The PDK used here is IHP SG13G2 with a modified .lib file: the timing, capacitance and power values were changed, while the .lef, .gds and wire RC files are unchanged. All results below are for the modified .lib, and differ from what the original PDK gives.

**src/rtl/pc_gen.sv**
```systemverilog
// pc_gen: fetch program-counter generator.
// Holds the fetch PC, steps it by INCR on every accepted fetch, takes trap and
// branch/jump redirects (trap first), and carries a DEPTH-stage shadow
// pipeline of {pc, valid} so later stages know the PC of the instruction they
// hold. Any redirect flushes the shadow pipeline.
module pc_gen #(
    parameter int unsigned     XLEN         = 32,
    parameter logic [XLEN-1:0] RESET_VECTOR = '0,
    parameter int unsigned     INCR         = 4,
    parameter int unsigned     ALIGN_BITS   = 2,
    parameter int unsigned     DEPTH        = 3
) (
    input  logic                  clk,
    input  logic                  rst,
    input  logic                  stall,
    input  logic                  fetch_ready,
    input  logic                  redirect_valid,
    input  logic [XLEN-1:0]       redirect_target,
    input  logic                  trap_valid,
    input  logic [XLEN-1:0]       trap_vector,
    output logic [XLEN-1:0]       pc_o,
    output logic                  fetch_valid_o,
    output logic                  misaligned_o,
    output logic [DEPTH*XLEN-1:0] pipe_pc_o,
    output logic [DEPTH-1:0]      pipe_valid_o
);

    // Low bits that a loaded target must have cleared.
    localparam logic [XLEN-1:0] ALIGN_MASK = ~({XLEN{1'b1}} << ALIGN_BITS);
    localparam logic [XLEN-1:0] INCR_W     = XLEN'(INCR);

    logic [XLEN-1:0]             pc_q, pc_d;
    logic                        fetch_valid_q, fetch_valid_d;
    logic                        misaligned_q, misaligned_d;
    logic [DEPTH-1:0][XLEN-1:0]  pipe_pc_q, pipe_pc_d;
    logic [DEPTH-1:0]            pipe_valid_q, pipe_valid_d;

    logic                        acc;
    logic                        flush;
    logic [XLEN-1:0]             target;

    // Fetch handshake and redirect source selection (trap beats branch).
    always_comb begin
        acc    = fetch_valid_q & fetch_ready & ~stall;
        flush  = trap_valid | redirect_valid;
        target = trap_valid ? trap_vector : redirect_target;
    end

    // Next fetch PC: redirects override stall; increment wraps modulo 2^XLEN.
    always_comb begin
        pc_d          = pc_q;
        fetch_valid_d = 1'b1;
        misaligned_d  = 1'b0;
        if (flush) begin
            pc_d         = target & ~ALIGN_MASK;
            misaligned_d = (target & ALIGN_MASK) != '0;
        end else if (acc) begin
            pc_d = pc_q + INCR_W;
        end
    end

    // Shadow pipeline: flush drops valids, stall freezes, otherwise shift in
    // the pre-increment PC tagged with whether it was accepted.
    always_comb begin
        pipe_pc_d    = pipe_pc_q;
        pipe_valid_d = pipe_valid_q;
        if (flush) begin
            pipe_valid_d = '0;
        end else if (!stall) begin
            pipe_pc_d[0]    = pc_q;
            pipe_valid_d[0] = acc;
            for (int i = 1; i < DEPTH; i++) begin
                pipe_pc_d[i]    = pipe_pc_q[i-1];
                pipe_valid_d[i] = pipe_valid_q[i-1];
            end
        end
    end

    // State registers; synchronous reset clears everything including PCs so
    // nothing downstream ever sees X after the first reset.
    always_ff @(posedge clk) begin
        if (rst) begin
            pc_q          <= RESET_VECTOR;
            fetch_valid_q <= 1'b0;
            misaligned_q  <= 1'b0;
            pipe_pc_q     <= '0;
            pipe_valid_q  <= '0;
        end else begin
            pc_q          <= pc_d;
            fetch_valid_q <= fetch_valid_d;
            misaligned_q  <= misaligned_d;
            pipe_pc_q     <= pipe_pc_d;
            pipe_valid_q  <= pipe_valid_d;
        end
    end

    assign pc_o          = pc_q;
    assign fetch_valid_o = fetch_valid_q;
    assign misaligned_o  = misaligned_q;
    assign pipe_pc_o     = pipe_pc_q;
    assign pipe_valid_o  = pipe_valid_q;

endmodule

```
**config.mk**
```make
export PLATFORM = ihp-sg13g2
export DESIGN_NAME = pc_gen
export DESIGN_NICKNAME = d
export VERILOG_FILES = /design/src/rtl/pc_gen.sv
export SDC_FILE = /design/constraint.sdc
export NUM_CORES = 1
export LEC_CHECK = 0
export CORE_UTILIZATION = 55
export CTS_BUF_LIST = sg13g2_buf_8
export DETAILED_ROUTE_END_ITERATION = 6
export DONT_BUFFER_PORTS = 1
export LIB_FILES = /design/modified/sg13g2_stdcell_typ_1p20V_25C.lib
export PLACE_DENSITY_LB_ADDON = 0.15
export SYNTH_ARGS = -nofsm -noshare
export SYNTH_HDL_FRONTEND = slang
export SYNTH_SLANG_ARGS = --single-unit
```
**constraint.sdc**
```tcl
create_clock -name clk -period 1.5 [get_ports clk]
set_input_delay 0.3 -clock clk [delete_from_list [all_inputs] [get_ports clk]]
set_output_delay 0.3 -clock clk [all_outputs]
set_load 0.1 [all_outputs]
```
**ihp-sg13g2_excerpts/config.mk**
```make
# From ihp-sg13g2/config.mk (excerpt)
# A value set with ?= is a default, which the design's own settings replace.
export DONT_USE_CELLS += \
sg13g2_lgcp_1 \
sg13g2_sighold \
sg13g2_slgcp_1 \
sg13g2_dfrbp_2
export CORE_MARGIN ?= 17.5
export PLACE_DENSITY ?= 0.65
export MIN_ROUTING_LAYER    ?= Metal2
export MAX_ROUTING_LAYER    ?= Metal5
```
**ihp-sg13g2_excerpts/tech.lef**
```lef
# From ihp-sg13g2/lef/sg13g2_tech.lef (excerpt)
LAYER Metal2
  TYPE ROUTING ;
  DIRECTION VERTICAL ;
  PITCH 0.48 ;
  WIDTH 0.20 ;
END Metal2
LAYER Metal3
  TYPE ROUTING ;
  DIRECTION HORIZONTAL ;
  PITCH 0.42 ;
  WIDTH 0.20 ;
END Metal3
LAYER Metal4
  TYPE ROUTING ;
  DIRECTION VERTICAL ;
  PITCH 0.48 ;
  WIDTH 0.20 ;
END Metal4
LAYER Metal5
  TYPE ROUTING ;
  DIRECTION HORIZONTAL ;
  PITCH 0.42 ;
  WIDTH 0.20 ;
END Metal5
# From ihp-sg13g2/lef/sg13g2_stdcell.lef (excerpt)
SITE CoreSite
  CLASS CORE ;
  SIZE 0.48 BY 3.78 ;
END CoreSite
```
**ihp-sg13g2_excerpts/setRC.tcl**
```tcl
# From ihp-sg13g2/setRC.tcl (excerpt)
# kohm/um and pF/um, for estimates until the routed wires are extracted.
set_layer_rc -layer Metal2 -resistance 2.53519E-03 -capacitance 1.69121E-04
set_layer_rc -layer Metal3 -resistance 1.54329E-03 -capacitance 1.82832E-04
set_layer_rc -layer Metal4 -resistance 6.31424E-04 -capacitance 1.66454E-04
set_layer_rc -layer Metal5 -resistance 6.84051E-04 -capacitance 8.57431E-05
set_wire_rc -signal -resistance 2.07259E-03 -capacitance 1.73072E-04
set_wire_rc -clock -resistance 2.48603E-03 -capacitance 1.44812E-04
```
**ihp-sg13g2_excerpts/modified/cells.lib**
```liberty
/* Modified .lib (not the original IHP SG13G2 values) */
/* Excerpt of the modified library that the flow read. It holds, for a selection of cell families,
   the type with the most total area after synthesis of run 1. Some cells of the worst setup path
   after synthesis of run 1 are included. Some of that path's arcs have their delay table, with only
   the index points near the path's slews and loads. Further tables are examples, with their first
   few index points only. Everything else is left out. */
/* /design/modified/sg13g2_stdcell_typ_1p20V_25C.lib (modified) */
library (sg13g2_stdcell_typ_1p20V_25C) {
  delay_model : table_lookup;
  capacitive_load_unit (1,pf);
  leakage_power_unit : "1pW";
  time_unit : "1ns";
  voltage_unit : "1V";
  input_threshold_pct_fall : 50;
  input_threshold_pct_rise : 50;
  nom_voltage : 1.2;
  output_threshold_pct_fall : 50;
  output_threshold_pct_rise : 50;
  slew_lower_threshold_pct_fall : 20;
  slew_lower_threshold_pct_rise : 20;
  slew_upper_threshold_pct_fall : 80;
  slew_upper_threshold_pct_rise : 80;
  power_lut_template (POWER_7x7ds1) {
    variable_1 : input_transition_time;
    variable_2 : total_output_net_capacitance;
  }
  lu_table_template (TIMING_DELAY_7x7ds1) {
    variable_1 : input_net_transition;
    variable_2 : total_output_net_capacitance;
  }
  power_lut_template (passive_POWER_7x1ds1) {
    variable_1 : input_transition_time;
  }
  cell (sg13g2_a21oi_1) {
    area : 9.072;
    cell_leakage_power : 70.9757;
    pin (Y) {
      direction : "output";
      function : "!((A1*A2)+B1)";
      max_capacitance : 0.3;
      timing () {
        related_pin : "A1";
        timing_sense : negative_unate;
        timing_type : combinational;
        cell_rise (TIMING_DELAY_7x7ds1) {
          index_1 ("0.0186, 0.0966, 0.174");
          index_2 ("0.001, 0.0234, 0.039");
          values ( \
            "0.041281, 0.157259, 0.236488", \
            "0.0639301, 0.185823, 0.265425", \
            "0.0763282, 0.209838, 0.290453" \
          );
        }
      }
      internal_power () {
        related_pin : "B1";
        rise_power (POWER_7x7ds1) {
          index_1 ("0.0186, 0.0966, 0.174");
          index_2 ("0.001, 0.0234, 0.039");
          values ( \
            "0.00167563, 0.00200996, 0.00197912", \
            "0.00163122, 0.00182401, 0.00185989", \
            "0.00174628, 0.00176681, 0.00181127" \
          );
        }
      }
    }
    pin (A1) {
      direction : "input";
      capacitance : 0.00295364;
    }
    pin (A2) {
      direction : "input";
      capacitance : 0.0029885;
    }
    pin (B1) {
      direction : "input";
      capacitance : 0.00282072;
    }
  }
  cell (sg13g2_and4_1) {
    area : 14.5152;
    cell_leakage_power : 72.9163;
    pin (X) {
      direction : "output";
      function : "(A*B*C*D)";
      max_capacitance : 0.3;
      timing () {
        related_pin : "D";
        timing_sense : positive_unate;
        timing_type : combinational;
        cell_fall (TIMING_DELAY_7x7ds1) {
          index_1 ("0.0966, 0.174, 0.3294");
          index_2 ("0.001, 0.0234");
          values ( \
            "0.124662, 0.189731", \
            "0.155109, 0.221745", \
            "0.200372, 0.270021" \
          );
        }
      }
    }
    pin (A) {
      direction : "input";
      capacitance : 0.00317549;
    }
    pin (B) {
      direction : "input";
      capacitance : 0.00334436;
    }
    pin (C) {
      direction : "input";
      capacitance : 0.00333819;
    }
    pin (D) {
      direction : "input";
      capacitance : 0.00334886;
    }
  }
  cell (sg13g2_buf_1) {
    area : 7.2576;
    cell_leakage_power : 54.0553;
    pin (X) {
      direction : "output";
      function : "A";
      max_capacitance : 0.3;
      timing () {
        related_pin : "A";
        timing_sense : positive_unate;
        timing_type : combinational;
        cell_rise (TIMING_DELAY_7x7ds1) {
          index_1 ("0.0186, 0.0966, 0.174");
          index_2 ("0.001, 0.0234, 0.039");
          values ( \
            "0.0323056, 0.0749548, 0.103279", \
            "0.0539333, 0.0969982, 0.125369", \
            "0.0674622, 0.111006, 0.139323" \
          );
        }
      }
    }
    pin (A) {
      direction : "input";
      capacitance : 0.00307821;
    }
  }
  cell (sg13g2_dfrbpq_1) {
    area : 48.9888;
    cell_leakage_power : 301.204;
    pin (Q) {
      direction : "output";
      function : "IQ";
      max_capacitance : 0.3;
      timing () {
        related_pin : "CLK";
        timing_sense : non_unate;
        timing_type : rising_edge;
        cell_rise (TIMING_DELAY_7x7ds1) {
          index_1 ("0.0186, 0.0966");
          index_2 ("0.0648, 0.108, 0.18, 0.3");
          values ( \
            "0.276128, 0.374153, 0.537478, 0.809561", \
            "0.30721, 0.405299, 0.568728, 0.841345" \
          );
        }
      }
    }
    pin (CLK) {
      direction : "input";
      capacitance : 0.00293586;
      internal_power () {
        rise_power (passive_POWER_7x1ds1) {
          index_1 ("0.0186, 0.0966");
          values ( \
            "0.00927931, 0.00895482" \
          );
        }
      }
    }
    pin (D) {
      direction : "input";
      capacitance : 0.0015048;
    }
    pin (RESET_B) {
      direction : "input";
      capacitance : 0.00539186;
    }
    ff (IQ,IQN) {
      clear : "RESET_B'";
      clocked_on : "CLK";
      next_state : "D";
    }
  }
  cell (sg13g2_inv_1) {
    area : 5.4432;
    cell_leakage_power : 34.6518;
    pin (Y) {
      direction : "output";
      function : "!(A)";
      max_capacitance : 0.3;
      timing () {
        related_pin : "A";
        timing_sense : negative_unate;
        timing_type : combinational;
        cell_rise (TIMING_DELAY_7x7ds1) {
          index_1 ("0.0186, 0.0966");
          index_2 ("0.001, 0.0234");
          values ( \
            "0.0131614, 0.054334", \
            "0.0254934, 0.0815226" \
          );
        }
      }
    }
    pin (A) {
      direction : "input";
      capacitance : 0.00263805;
    }
  }
  cell (sg13g2_mux2_1) {
    area : 18.144;
    cell_leakage_power : 125.633;
    pin (X) {
      direction : "output";
      function : "(!S*A0)+(S*A1)";
      max_capacitance : 0.3;
      timing () {
        related_pin : "A0";
        timing_sense : positive_unate;
        timing_type : combinational;
        cell_rise (TIMING_DELAY_7x7ds1) {
          index_1 ("0.0186, 0.0966");
          index_2 ("0.001, 0.0234, 0.039");
          values ( \
            "0.0513233, 0.0972002, 0.126037", \
            "0.0743939, 0.120487, 0.149386" \
          );
        }
      }
    }
    pin (A0) {
      direction : "input";
      capacitance : 0.00339227;
    }
    pin (A1) {
      direction : "input";
      capacitance : 0.00351922;
    }
    pin (S) {
      direction : "input";
      capacitance : 0.00616138;
    }
  }
  cell (sg13g2_nand2_1) {
    area : 7.2576;
    cell_leakage_power : 69.8712;
    pin (Y) {
      direction : "output";
      function : "!(A*B)";
      max_capacitance : 0.3;
      internal_power () {
        related_pin : "B";
        rise_power (POWER_7x7ds1) {
          index_1 ("0.0186, 0.0966, 0.174");
          index_2 ("0.001, 0.0234, 0.039");
          values ( \
            "0.00132352, 0.00142363, 0.00140688", \
            "0.00122002, 0.00133127, 0.00133479", \
            "0.00129895, 0.00128942, 0.0013146" \
          );
        }
      }
    }
    pin (A) {
      direction : "input";
      capacitance : 0.00378057;
    }
    pin (B) {
      direction : "input";
      capacitance : 0.00390134;
    }
  }
  cell (sg13g2_nand4_1) {
    area : 10.8864;
    pin (Y) {
      direction : "output";
      function : "!(A*B*C*D)";
      max_capacitance : 0.3;
      timing () {
        related_pin : "B";
        timing_sense : negative_unate;
        timing_type : combinational;
        cell_fall (TIMING_DELAY_7x7ds1) {
          index_1 ("0.0966, 0.174, 0.3294");
          index_2 ("0.001, 0.0234, 0.039");
          values ( \
            "0.085452, 0.247478, 0.35566", \
            "0.101672, 0.274204, 0.383181", \
            "0.125108, 0.322809, 0.436335" \
          );
        }
      }
    }
    pin (A) {
      direction : "input";
      capacitance : 0.00376105;
    }
    pin (B) {
      direction : "input";
      capacitance : 0.00394355;
    }
    pin (C) {
      direction : "input";
      capacitance : 0.00396808;
    }
    pin (D) {
      direction : "input";
      capacitance : 0.00392914;
    }
  }
  cell (sg13g2_nor2b_1) {
    area : 9.072;
    cell_leakage_power : 75.5496;
    pin (Y) {
      direction : "output";
      function : "!(A+!B_N)";
      max_capacitance : 0.3;
    }
    pin (A) {
      direction : "input";
      capacitance : 0.00356665;
    }
    pin (B_N) {
      direction : "input";
      capacitance : 0.00276443;
    }
  }
  cell (sg13g2_nor4_2) {
    area : 21.7728;
    pin (Y) {
      direction : "output";
      function : "!(A+B+C+D)";
      max_capacitance : 0.6;
      timing () {
        related_pin : "A";
        timing_sense : negative_unate;
        timing_type : combinational;
        cell_rise (TIMING_DELAY_7x7ds1) {
          index_1 ("0.174, 0.3294");
          index_2 ("0.001, 0.0468");
          values ( \
            "0.10732, 0.302158", \
            "0.123156, 0.326182" \
          );
        }
      }
    }
    pin (A) {
      direction : "input";
      capacitance : 0.00702583;
    }
    pin (B) {
      direction : "input";
      capacitance : 0.00697494;
    }
    pin (C) {
      direction : "input";
      capacitance : 0.00691991;
    }
    pin (D) {
      direction : "input";
      capacitance : 0.00675144;
    }
  }
  cell (sg13g2_o21ai_1) {
    area : 9.072;
    cell_leakage_power : 68.3856;
    pin (Y) {
      direction : "output";
      function : "!((A1+A2)*B1)";
      max_capacitance : 0.3;
      timing () {
        related_pin : "A1";
        timing_sense : negative_unate;
        timing_type : combinational;
        cell_rise (TIMING_DELAY_7x7ds1) {
          index_1 ("0.0186, 0.0966");
          index_2 ("0.001, 0.0234");
          values ( \
            "0.0447838, 0.14983", \
            "0.0638834, 0.171541" \
          );
        }
      }
    }
    pin (A1) {
      direction : "input";
      capacitance : 0.00401214;
    }
    pin (A2) {
      direction : "input";
      capacitance : 0.00397531;
    }
    pin (B1) {
      direction : "input";
      capacitance : 0.00381946;
    }
  }
  cell (sg13g2_or2_1) {
    area : 9.072;
    cell_leakage_power : 99.9586;
    pin (X) {
      direction : "output";
      function : "(A+B)";
      max_capacitance : 0.3;
    }
    pin (A) {
      direction : "input";
      capacitance : 0.00239469;
    }
    pin (B) {
      direction : "input";
      capacitance : 0.00222821;
    }
  }
  cell (sg13g2_or3_1) {
    area : 12.7008;
    pin (X) {
      direction : "output";
      function : "(A+B+C)";
      max_capacitance : 0.3;
      timing () {
        related_pin : "A";
        timing_sense : positive_unate;
        timing_type : combinational;
        cell_fall (TIMING_DELAY_7x7ds1) {
          index_1 ("0.0186, 0.0966, 0.174");
          index_2 ("0.001, 0.0234");
          values ( \
            "0.143602, 0.224542", \
            "0.172771, 0.253878", \
            "0.193133, 0.275518" \
          );
        }
      }
    }
    pin (A) {
      direction : "input";
      capacitance : 0.0025164;
    }
    pin (B) {
      direction : "input";
      capacitance : 0.0024518;
    }
    pin (C) {
      direction : "input";
      capacitance : 0.00233099;
    }
  }
  cell (sg13g2_tiehi) {
    area : 7.2576;
    cell_leakage_power : 47.6142;
    pin (L_HI) {
      direction : "output";
      function : "1";
    }
  }
  cell (sg13g2_xnor2_1) {
    area : 14.5152;
    cell_leakage_power : 111.017;
    pin (Y) {
      direction : "output";
      function : "!(A^B)";
      max_capacitance : 0.3;
      timing () {
        related_pin : "A";
        timing_sense : non_unate;
        timing_type : combinational;
        cell_rise (TIMING_DELAY_7x7ds1) {
          index_1 ("0.0186, 0.0966, 0.174");
          index_2 ("0.001, 0.0234");
          values ( \
            "0.0451488, 0.154724", \
            "0.0680084, 0.181424", \
            "0.0822092, 0.204485" \
          );
        }
      }
    }
    pin (A) {
      direction : "input";
      capacitance : 0.00573423;
    }
    pin (B) {
      direction : "input";
      capacitance : 0.00519008;
    }
  }
}
```
The following results are with the modified .lib, not the original.
Use of the excerpt's cells after synthesis of run 1:

Instances and area
* dfrbpq_1: count 125, area 6123.6 um^2
* nand2_1: count 202, area 1466.0 um^2
* a21oi_1: count 119, area 1079.6 um^2
* buf_1: count 60, area 435.5 um^2
* nand4_1: count 19, area 206.8 um^2
* o21ai_1: count 20, area 181.4 um^2
* nor2b_1: count 16, area 145.2 um^2
* and4_1: count 5, area 72.6 um^2
* inv_1: count 13, area 70.8 um^2
* or2_1: count 7, area 63.5 um^2
* xnor2_1: count 4, area 58.1 um^2
* mux2_1: count 2, area 36.3 um^2
* or3_1: count 2, area 25.4 um^2
* nor4_2: count 1, area 21.8 um^2
* tiehi: count 1, area 7.3 um^2
* other types (14): count 115, area 1156.5 um^2
* total: count 711, area 11150.2 um^2

Slew, load and delay along the worst setup path after synthesis of run 1:

No wires, ideal clock.

* kind: register to register
* launch clock arrival: 0.0000 ns

Arcs
* dfrbpq_1: timing arc CLK to Q, transitions rise to rise, slew at the input 0.0000 ns, fanout 8, load capacitance 0.1268 pF, cell delay 0.4093 ns
* nand4_1: timing arc A to Y, transitions rise to fall, slew at the input 0.4246 ns, fanout 5, load capacitance 0.0220 pF, cell delay 0.3312 ns
* nor4_2: timing arc A to Y, transitions fall to rise, slew at the input 0.2869 ns, fanout 7, load capacitance 0.0263 pF, cell delay 0.2298 ns
* nand4_1: timing arc B to Y, transitions rise to fall, slew at the input 0.2005 ns, fanout 3, load capacitance 0.0096 pF, cell delay 0.1733 ns
* and4_1: timing arc D to X, transitions fall to fall, slew at the input 0.1389 ns, fanout 1, load capacitance 0.0025 pF, cell delay 0.1457 ns
* or3_1: timing arc A to X, transitions fall to fall, slew at the input 0.0329 ns, fanout 1, load capacitance 0.0015 pF, cell delay 0.1508 ns

* arrival time: 1.4401 ns
* data required time: 1.3998 ns
* setup slack: -0.0403 ns

The following results are with the modified .lib, not the original.
==> summary by stage, run 1 <==
Setup path
The nature of the critical path startpoint is a flop. The biggest fanout along the worst timing path is 6. Walking the worst path, the cells encountered are buf_1 > nand4_1 > buf_2 > nor4_1 > nand4_1 > and4_1. The worst setup path is of the reg2reg kind. On the critical path the largest part of the delay comes from simple AND/OR/NAND/NOR gates. The critical path's slowest cell is sg13g2_buf_1. The required time of the worst setup path is about 1600 ps. The total buffers and inverters traversed by the critical path is 2. The launch instance of the worst register-to-register path is pc_o[7]. STA classifies the critical path endpoint as a flop. In this design, the critical path's most frequently occurring cell is sg13g2_nand4_1. For the worst setup path, the data arrival time is between 1000 and 1500 ps. For this run, the slowest stage of the critical path takes 270 ps.

In this run the worst setup path begins at pc_o[7].

Logic synthesis
Synthesis produced a little over 700 cells. Of the synthesized area, sequential elements account for between 50 and 60%. The total of warnings raised by yosys is 1. The flip-flop and latch count after synthesis is around 130. The number of distinct library cells after synthesis is 29. The mean instance size in the synthesized netlist is ~16 µm².

The synthesized netlist occupies a cell area of roughly 11000 µm².

Floorplanning
The core box area is between 15000 and 20000 µm². The floorplan step defined a die boundary enclosing about 31000 µm². The number of core rows is 37.

During I/O placement, the number of pins put on the boundary was between 200 and 250. The width of the die is about 180 µm. The die extent in y is ~180 µm.

The design received a total of 0 well taps at floorplan. The initial standard-cell utilization of the core is 56.1%.

Power
The internal power component is ~5.7 mW. Summed over all cells, the static leakage comes to between 300 and 400 nW. Net switching is 24.0% of the power. The net load switching power is 1.80 mW. The maximum ir drop on the vdd rail is approximately 0.0053 V.

The share of total power dissipated in sequential elements is roughly 53%. The share of total power dissipated in the clock network is between 40% and 50%. Per report_power, the combinational group accounts for under 10% of the total. Power spread over the standard cell area amounts to about 550 nW/µm².

STA
The worst path uses a little over four fifths of the clock period. Setup repair after global routing left no endpoint under its margin. In the final timing run, aggregate negative setup slack is 0 ps.

The transition time at the pin with the least slew margin is between 400 and 500 ps. The final critical delay including setup and external delays is 1260 ps. The number of max-fanout violations in the final report was 1. The tightest hold path in the finished design has a slack of about 160 ps. The total of endpoints with negative setup slack in the final report is 0. The final number of hold-violating endpoints is 0. Static timing analysis puts the maximum clock frequency at between 700 and 800 MHz.

The final count of pins violating max slew was 0. The relative max-transition margin is 82.8%. The clock arrives with around 13 ps of skew.

Global route
The maximum number of pins on one net before global-route repair is between 100 and 150. The highest-utilization routing layer at the global route stage is Metal2. The leftover overflow at the end of global routing is 0. The wire length of the first global-routing pass is around 39000 µm. In the global route stage, overall resource usage came out at a little over a tenth. The Metal4 track demand over resource is 0.0575%. Global routing consumed, on the Metal3 layer, between 10% and 20% of the routing resources.

The via count of the first global-routing pass was 5621. Global routing used 25.6% of the available Metal2 tracks. The initial antenna violation count came to 0.

Drt
The average vias per placed instance is 5.99. The number of design rule violations left after detail routing is 0. The total vias in the final route is about 5.5k. The final antenna-violating net count is 0.

The total wire length after detailed routing is ~26000 µm. The first-pass detailed-route iteration total is 4. The first routing iteration left between 200 and 300 violations.

The average routed wire per standard cell is about 28 µm.

CTS
The number of buffers between clock root and the deepest sink is 3. The post-CTS resize count is 0. The clock root buffer is sg13g2_buf_8. Clock tree synthesis found a total of roughly 130 sinks.

The H-tree was split into 5 levels. The post-CTS clock slew at the launch and capture registers of the worst setup and hold paths is around 20 ps. The number of clock buffers added by TritonCTS is around 50.

At the later pin of the worst-skew pair, clock insertion delay measures between 200 and 250 ps. TritonCTS built the clock tree.

Placement
During placement, the flow inserted port buffers numbering 0. The final weighted congestion in routability-driven placement is a little under 0.6. The detailed placer's ending HPWL is 20200 µm.

Status
The checks that failed: max-fanout violations. The flow ran to the end, but the final reports show violations.

Cells and area
The layout overhead on the synthesized area is 21.4%. The proportion of layout cells with a drive suffix above 1 is around 6.6%. 0 antenna diodes ended up in the layout.

The net count of the finished layout is just under 1k.

Min path
The worst hold path belongs to the class in2reg. The worst hold path begins at rst.

Job
Max-cap violations in this run came to 0.
cells by family (layout without fill, tap and decap cells):
| logic type | after synthesis | in the layout | synth area share (%) |
|---|---|---|---|
| buffers and inverters | 74 | 158 | 4.62 |
| flip-flops | 125 | 125 | 54.9 |
| other | 2 | 133 | 0.130 |
| AO/OA/AOI/OAI | 179 | 179 | 15.5 |
| multiplexers | 2 | 2 | 0.325 |
| AND/OR/NAND/NOR | 325 | 325 | 24.0 |
| XOR/XNOR | 4 | 4 | 0.521 |
worst paths after layout:
kind	endpoint	slack [ps]	depth (start not counted)
max	pc_o[21]	240	6
min	pc_o[9]	160	1
max reg2reg	pc_o[21]	240	6
min reg2reg	pc_o[4]	250	2
Yosys cell counts:
cell type	number	area share, %
sg13g2_a21o_1	2	0.23
sg13g2_a21oi_1	119	9.7
sg13g2_a221oi_1	9	1.2
sg13g2_a22oi_1	29	2.8
sg13g2_and2_1	6	0.49
sg13g2_and3_1	2	0.23
sg13g2_and4_1	5	0.65
sg13g2_buf_1	60	3.9
sg13g2_buf_2	1	0.081
sg13g2_dfrbpq_1	125	55
sg13g2_inv_1	13	0.63
sg13g2_mux2_1	2	0.33
sg13g2_nand2_1	202	13
sg13g2_nand2b_1	9	0.73
sg13g2_nand3_1	16	1.3
sg13g2_nand3b_1	1	0.11
sg13g2_nand4_1	19	1.9
sg13g2_nor2_1	16	1.0
sg13g2_nor2b_1	16	1.3
sg13g2_nor3_1	13	1.1
sg13g2_nor4_1	8	0.78
sg13g2_nor4_2	1	0.20
sg13g2_o21ai_1	20	1.6
sg13g2_or2_1	7	0.57
sg13g2_or3_1	2	0.23
sg13g2_or4_1	2	0.26
sg13g2_tiehi	1	0.065
sg13g2_tielo	1	0.065
sg13g2_xnor2_1	4	0.52
cell usage in the layout, fill, tap and decap left out, drive strengths merged, types with 13 or more instances in the layout:
cell	n
nand2	202
buf	141
tiehi	125
dfrbpq	125
a21oi	119
a22oi	29
o21ai	20
nand4	19
inv	17
nor2	16
nand3	16
nor2b	16
nor3	13
per-stage QoR:
step	area, µm²	instances	setup WS, ps	total power, mW	utilization [%]
2_1_floorplan	12100	842	0.774	4.41	-
3_3_place_gp	12300	872	215	4.47	62.1
3_5_place_dp	12300	872	151	4.48	62.1
4_1_cts	13500	925	143	7.50	68.1
5_1_grt	13500	926	112	7.74	68.1
6_report	13500	926	239	7.48	68.1
state kept, by name, summed over array words and instances (netlist names):
name	cells
fetch_valid_o	1
misaligned_o	1
pc_o	30
pipe_pc_o	90
pipe_valid_o	3
power by group through the flow:
stage | logic [mW] | clock network, mW | registers (mW)
3_3_place_gp | 0.492 | 0 | 3.98
5_1_grt | 0.549 | 3.22 | 3.97
4_1_cts | 0.500 | 3.04 | 3.96
6_report | 0.510 | 3.00 | 3.96
2_1_floorplan | 0.265 | 0 | 4.14
3_5_place_dp | 0.498 | 0 | 3.98
area by class of cell:
cell class                 instances  area [µm²]
sequential                       125        6130
clock inverter                     4        21.8
tie                              133         965
inverter                          13        70.8
multi-input combinational        510        4500
fill                             974        6340
clock buffer                      49        1160
timing repair buffer              92         693
metal layers:
layer	share of wire (%)	wire length [µm]
Metal5	0	0
Metal4	2.6	673
Metal3	49	12700
Metal2	48	12500
what timing repair did:
action	CTS	global route
setup endpoints to repair	0	1
hold buffers	0	0
setup buffers	0	1
Power figures use the tool's default switching activity.
==> run 2, diff against run 1 <==
clock period = 1.1 ns   (was 1.5 ns; I/O delays follow)
The following results are with the modified .lib, not the original.
==> run 2 against run 1 <==
Net effect:
- the run still ends with max-fanout violations unresolved
- sequential power grew 35%
- die area is the same
- final area grew 5.6%
- global-route usage grew 0.14 points
- combinational power grew 51%
==> summary by stage, run 2 (synthesized netlist as in run 1, its figures left out) <==
STA
Setup repair after global routing could not meet its margin everywhere. The final critical delay including setup and external delays is around 1100 ps. The timing-limited maximum frequency is 940 MHz. The total of endpoints with negative setup slack in the final report is 0. The number of max-fanout violations in the final report is 1. The setup clock skew after layout is slightly above 9 ps. The relative max-transition margin is a little over four fifths. The final number of hold-violating endpoints is 0. The final critical path takes up between 90% and 100% of the cycle.

The hold slack is 80.0 ps. The transition time at the pin with the least slew margin is slightly below 400 ps. The final count of pins violating max slew is 0.

Min path
The worst hold path begins at rst. The worst hold path terminates at pc_o[11]. The worst hold path belongs to the class in2reg. Along the worst hold path, the cell count comes to 1.

Cells and area
The register with the most flip-flops in the layout has 90 of them. The post-route non-filler standard cell count is ~1k. The number of antenna diodes in the final layout is 0.

The library cell used most frequently in the layout, excluding fill and tap cells, is sg13g2_nand2_1. The top cell types in the final layout, fill and taps aside, are sg13g2_nand2_1 (202), sg13g2_buf_1 (143), sg13g2_tiehi (125). In the final layout, the share of cells above drive strength 1 is about a tenth. The net total in the final layout is 1072. The layout overhead on the synthesized area is 28.1%.

Floorplanning
The initial standard-cell utilization of the core is around 56%. The floorplan has 37 rows. The die extent in y is approximately 180 µm. The region available for standard cell placement spans a little under 20000 µm². The count of pins on the block boundary is a little over 200.

The die covers between 30000 and 40000 µm². The tap cell count is 0. The width of the die is 177 µm.

Power
The share of power burned in combinational logic is about 7.5%. Registers are responsible for a little over half of the overall power. Across the VDD grid, the largest voltage drop is approximately 0.011 V. The leakage dissipation is ~310 nW. The clock network burns between 40% and 50% of the power. The switching share of power is between 20% and 30%. For this design the total switching power over the nets is around 2.5 mW. The internal power component is 7.78 mW. The total power divided by cell area is slightly above 700 nW/µm².

Setup path
The worst setup path is captured at a flop. The internal reg-to-reg setup slack is approximately 37 ps. The class of the most critical setup path is reg2reg. Along the worst path, the maximum fanout reaches 3. The launch instance of the worst register-to-register path is pc_o[19]. The nature of the critical path startpoint is a flop.

The logic depth of the worst register-to-register path is 6. STA puts the critical path data arrival time at 1160 ps. The critical register-to-register path endpoint is pc_o[31]. At the worst endpoint, the required time is approximately 1200 ps.

Global route
Entering global routing, the biggest net connects around 120 pins. Across every metal layer, demand over resource in global routing totals between 10% and 20%. The via count of the first global-routing pass came to 6008. The wire length of the first global-routing pass is between 40000 and 50000 µm.

After global routing the overflow that remains totals 0. The initial antenna violation count is 0.

Status
The flow ran to the end, but the final reports show violations. The final reports fail on max-fanout violations.

Drt
The total wire length after detailed routing is between 20000 and 30000 µm. The final antenna-violating net count is 0. The average vias per placed instance is 5.74. The total vias in the final route is 5793. In the routed design, unresolved DRC markers number 0. The first-iteration detailed-routing DRC count is 294. The first-pass detailed-route iteration total is 4. After detailed routing, the average wire length per cell comes to around 26 µm.

CTS
The latest clock arrival within the worst-skew pair is about 200 ps. The clock root buffer is sg13g2_buf_8. After clock tree synthesis, the clock-pin slew on the worst setup and hold paths is 20 ps.

The maximum level of the CTS H-tree is 5. The number of buffers between clock root and the deepest sink is 3. The clock net in this run drives a total of 125 sinks.

TritonCTS built the clock tree. Buffers inserted during clock tree synthesis total ~50.

Job
The max-capacitance violation count is 0.

Placement
Detailed placement ended at an HPWL of slightly above 20000 µm. Input and output buffers added on the ports amount to 0. The final weighted congestion in routability-driven placement is roughly 0.58. The number of placed instances, taps included is approximately 940.
[run 2: cell count changes in the layout (fill, tap and decap cells not counted), sizes merged]
cell  delta
buf     +78
inv      +5
[run 2: cell type report]
type,instances,area [µm²]
clock buffer,49,1160
clock inverter,9,49.0
fill,914,5590
inverter,13,70.8
multi-input combinational,510,4550
sequential,125,6170
tie,133,965
timing repair buffer,170,1330
[run 2: critical path: stages, from the launching register on]
cell and delay (ps):
sg13g2_dfrbpq_2 150, sg13g2_nand4_1 110, sg13g2_buf_1 70, sg13g2_nor4_2 160
sg13g2_nand4_1 180, sg13g2_and4_1 160, sg13g2_or3_1 140
[run 2: what timing repair did]
item | CTS | global route
setup buffers | 0 | 9
endpoints found under the setup margin | 2 | 16
resized for setup | 1 | 9
hold buffers | 0 | 0
pin swaps | 0 | 14
[run 2: how the worst max path moves through the flow]
stage | startpoint | to | slack [ps]
after floorplan | pc_o[2] | pc_o[27] | -190
after global placement | pc_o[4] | pc_o[21] | -0.2
after detailed placement | pc_o[3] | pc_o[21] | -50
after CTS | pc_o[3] | pc_o[21] | 5
after global routing | pc_o[3] | pc_o[27] | -20
final | pc_o[19] | pc_o[31] | 40
[run 2: per-stage QoR]
step	utilization [%]	setup WS [ps]	setup TNS (ps)	instance area (µm²)	power, mW
CTS	71.3	5.16	0	14200	10.3
floorplan	-	-189	-1790	12200	6.02
finish	71.9	36.5	0	14300	10.3
detailed placement	65.2	-49.9	-49.9	13000	6.14
global route	71.9	-24.3	-46.3	14300	10.6
global placement	65.2	-0.203	-0.203	13000	6.12
[run 2: power groups by stage]
stage	combinational (mW)	sequential [mW]	clock, mW
floorplan	0.362	5.66	0
global placement	0.736	5.38	0
global route	0.825	5.37	4.40
finish	0.769	5.36	4.14
CTS	0.751	5.36	4.17
detailed placement	0.749	5.39	0
[run 2: per-layer routing]
metal	wire length (µm)	global-route usage (%)
Metal5	0	0
Metal4	728	0.144
Metal3	12500	18.4
Metal2	13200	26.6
==> run 3, diff against run 2 <==
REMOVE_ABC_BUFFERS = 1   (was unset)
The following results are with the modified .lib, not the original.
==> run 3 against run 2 <==
Net effect:
- cell count fell by 2.8%
- global-route usage rose by 0.25 points
- setup slack improved by 7.7 ps
- sequential cell count did not move
- power fell by 0.19%
- routed wire length rose by 1.7%
- count of clock-buffer cells in the layout did not move
- utilization fell by 1.5 points
- clock skew fell by 3.5 ps
- largest power group unchanged
- register-to-register slack barely moved
- via count rose by 0.76%
- die area did not move
- the run still ends with max-fanout violations unresolved
==> summary by stage, run 3 (synthesized netlist as in run 1, its figures left out) <==
CTS
CTS built an H-tree with a depth of 5. The latest clock arrival within the worst-skew pair is 200 ps. The clock passes through at most 3 buffers. Counting every sink on the clock net gives roughly 130. The clock root buffer is sg13g2_buf_8. For this design, the CTS-stage hold fixing added 0 buffers. The number of clock buffers added by TritonCTS is 49. Clock-pin slew was measured on the worst setup and hold paths at about 20 ps. TritonCTS built the clock tree.

Placement
Once detailed placement completed, the half-perimeter wirelength came to 20400 µm. The placement-stage worst setup slack is -13.7 ps. Port buffering added 0 buffers. The congestion estimate from routability-driven global placement came to approximately 0.61.

Global route
The highest-utilization routing layer at the global route stage is Metal2. The initial antenna violation count came to 0. The via count of the first global-routing pass is about 5.7k.

For this run, global-route usage on Metal4 was measured as less than 1%. The maximum number of pins on one net before global-route repair is around 120. Global routing used 11.3% of the available tracks across all layers. The first global-routing pass estimated approximately 40000 µm of wire. Global routing consumed, on the Metal2 layer, between 20 and 30% of the routing resources.

The leftover overflow at the end of global routing is 0. Global routing used 17.5% of the available Metal3 tracks.

STA
At the pin with the least slew margin, the transition time is ~410 ps. The number of max-fanout violations in the final report came to 1. For the final database, setup skew stands at ~5.7 ps. The final critical delay including setup and external delays is ~1100 ps.

Timing would allow up to about 950 MHz. Setup violations remaining at the end of the flow were counted as 0. Of the available clock period, the critical path in the final layout requires a little over nine tenths. Measured against its own limit, the worst slew margin works out to 83.8%. The final number of hold-violating endpoints is 0. The final count of pins violating max slew was 0. The minimum setup slack in the final design is around 44 ps.

Setup path
The logic depth of the worst setup path including buffers is 7. Tracing the worst setup path back leads to its startpoint at pc_o[5]. The most numerous cell type found on the critical path is sg13g2_buf_1. At the worst endpoint, the required time is 1190 ps. The total buffers and inverters traversed by the critical path is 2.

STA classifies the critical path endpoint as a flop. The startpoint identified for the worst register-to-register timing path is pc_o[5]. The arrival time of the worst setup path is 1150 ps. For flop-to-flop paths, the worst setup slack is between 40 and 50 ps. The critical register-to-register path endpoint is pc_o[17]. The family of cells with the greatest summed delay on the critical path is simple AND/OR/NAND/NOR gates. The logic depth of the worst register-to-register path is 7. Walking the worst path, the cells encountered are and4_2 > nand4_1 > buf_1 > buf_1 > nor4_1 > nand2b_1 > a221oi_1. The largest single stage delay on the critical path is 220 ps. The critical path's slowest cell is sg13g2_and4_2. Along the worst path, the maximum fanout reaches 4. The class of the most critical setup path is reg2reg. The worst setup path endpoint is pc_o[17].

The nature of the critical path startpoint is a flop.

Job
The max-capacitance violation count is 0.

Cells and area
Counting the fill cells in the layout gives 976. The library cell used most frequently in the layout, excluding fill and tap cells, is sg13g2_nand2_1. In the final design database the tool counted roughly 1.1k nets.

Cells with a size suffix above 1 make up under 10% of the layout. 0 antenna diodes ended up in the layout. The library cells used most frequently in the layout, excluding fill and tap cells, are sg13g2_nand2_1 (202), sg13g2_buf_1 (130), sg13g2_tiehi (125).

The flip-flop count of the largest register after layout is 90. The final cell utilization of the core is ~70%. From synthesis to final layout, the design area changed by 25.4%.

Min path
The min-delay analysis places its worst path in the category in2reg.

Power
The maximum ir drop on the vdd rail is 0.0128 V. Power spread over the standard cell area amounts to 733 nW/µm². The leakage dissipation is ~320 nW. The completed layout was analyzed and its total power is about 10 mW.

Drt
The average routed wire per standard cell is roughly 27 µm. Once detail routing completed, the nets flagged for antenna violations numbered 0. The total vias in the final route is about 6k. The average vias per placed instance is between 5 and 6.

Wires add up to between 20000 and 30000 µm. After the first detailed-routing iteration, the DRC count stood at around 460. For this run, design rule violations remaining after detail routing come to 0.

The first-pass detailed-route iteration total is 5.

Floorplanning
The count of pins on the block boundary is approximately 200. The core box area is between 15000 and 20000 µm². The floorplan step set the die width to roughly 180 µm.

The floorplan step defined a die boundary enclosing approximately 31000 µm². The die extent in y is 177 µm. The initialized floorplan defines 37 standard-cell rows. The tap cell count is 0. The initial standard-cell utilization of the core is between 50% and 60%.

Status
The checks that failed: max-fanout violations. The flow ran to the end, but the final reports show violations.
## run 3: changes by cell type in the layout (fill, tap and decap cells not counted), moves of 2 or more
| cell | change |
|---|---|
| sg13g2_buf_1 | -13 |
| sg13g2_buf_2 | -7 |
| sg13g2_buf_8 | -2 |
| sg13g2_dfrbpq_1 | +18 |
| sg13g2_dfrbpq_2 | -18 |
| sg13g2_inv_1 | -6 |
| sg13g2_nor4_1 | +3 |
| sg13g2_nor4_2 | -3 |
## run 3: metrics by stage
stage	TNS, ps	area (µm²)	std cells	hold WS (ps)
after floorplan	-125380	11700	781	264
after global placement	0	12700	921	238
after detailed placement	-29.8	12700	921	241
after CTS	-9.50	13900	973	83.8
after global routing	-4.27	14000	981	72.7
final	0	14000	981	72.3
## run 3: worst min-delay path by stage
stage	start	end	slack, ps	depth (start not counted)
6_report	rst	pipe_pc_o[68]	70	1
3_5_place_dp	pipe_pc_o[68]	pipe_pc_o[68]	240	2
5_1_grt	rst	pipe_pc_o[36]	70	1
4_1_cts	rst	pipe_pc_o[68]	80	1
3_3_place_gp	pipe_pc_o[95]	pipe_pc_o[95]	240	2
2_1_floorplan	rst	pc_o[2]	260	1
## run 3: layout make-up
cell class	count	area (µm²)	area share, %
Clock buffer	49	1160	8.26
Clock inverter	3	16.3	0.117
Inverter	13	70.8	0.506
Multi-Input combinational cell	510	4520	32.3
Sequential cell	125	6130	43.9
Tie cell	133	965	6.90
Timing Repair Buffer	148	1120	8.03
## run 3: where the power goes
part	internal, mW	switching, mW
sequential	5.28	0.0846
clock	2.36	1.77
combinational	0.112	0.645
total	7.75	2.50
## run 3: routing by layer
layer / part of all wire [%] / wire [µm] / up-vias
Metal1: - / - / 2952
Metal4: 5.1 / 1380 / 9
Metal5: 0.10 / 27 / -
Metal3: 44 / 11800 / 252
Metal2: 51 / 13700 / 2624
## run 3: worst reg2reg max path, delay by kind of cell (launching register included)
kind / cells / stage delay (ps)
buffers and inverters: 2 / 140
DFF: 1 / 150
AOI/OAI and AO/OA: 1 / 60
and+or+nand+nor: 4 / 590
## run 3: what timing repair did
| action | CTS | global route |
|---|---|---|
| setup buffers | 0 | 8 |
| resized for setup | 0 | 13 |
| gates cloned | 0 | 0 |
| pin swaps | 1 | 14 |
| endpoints found under the setup margin | 3 | 15 |
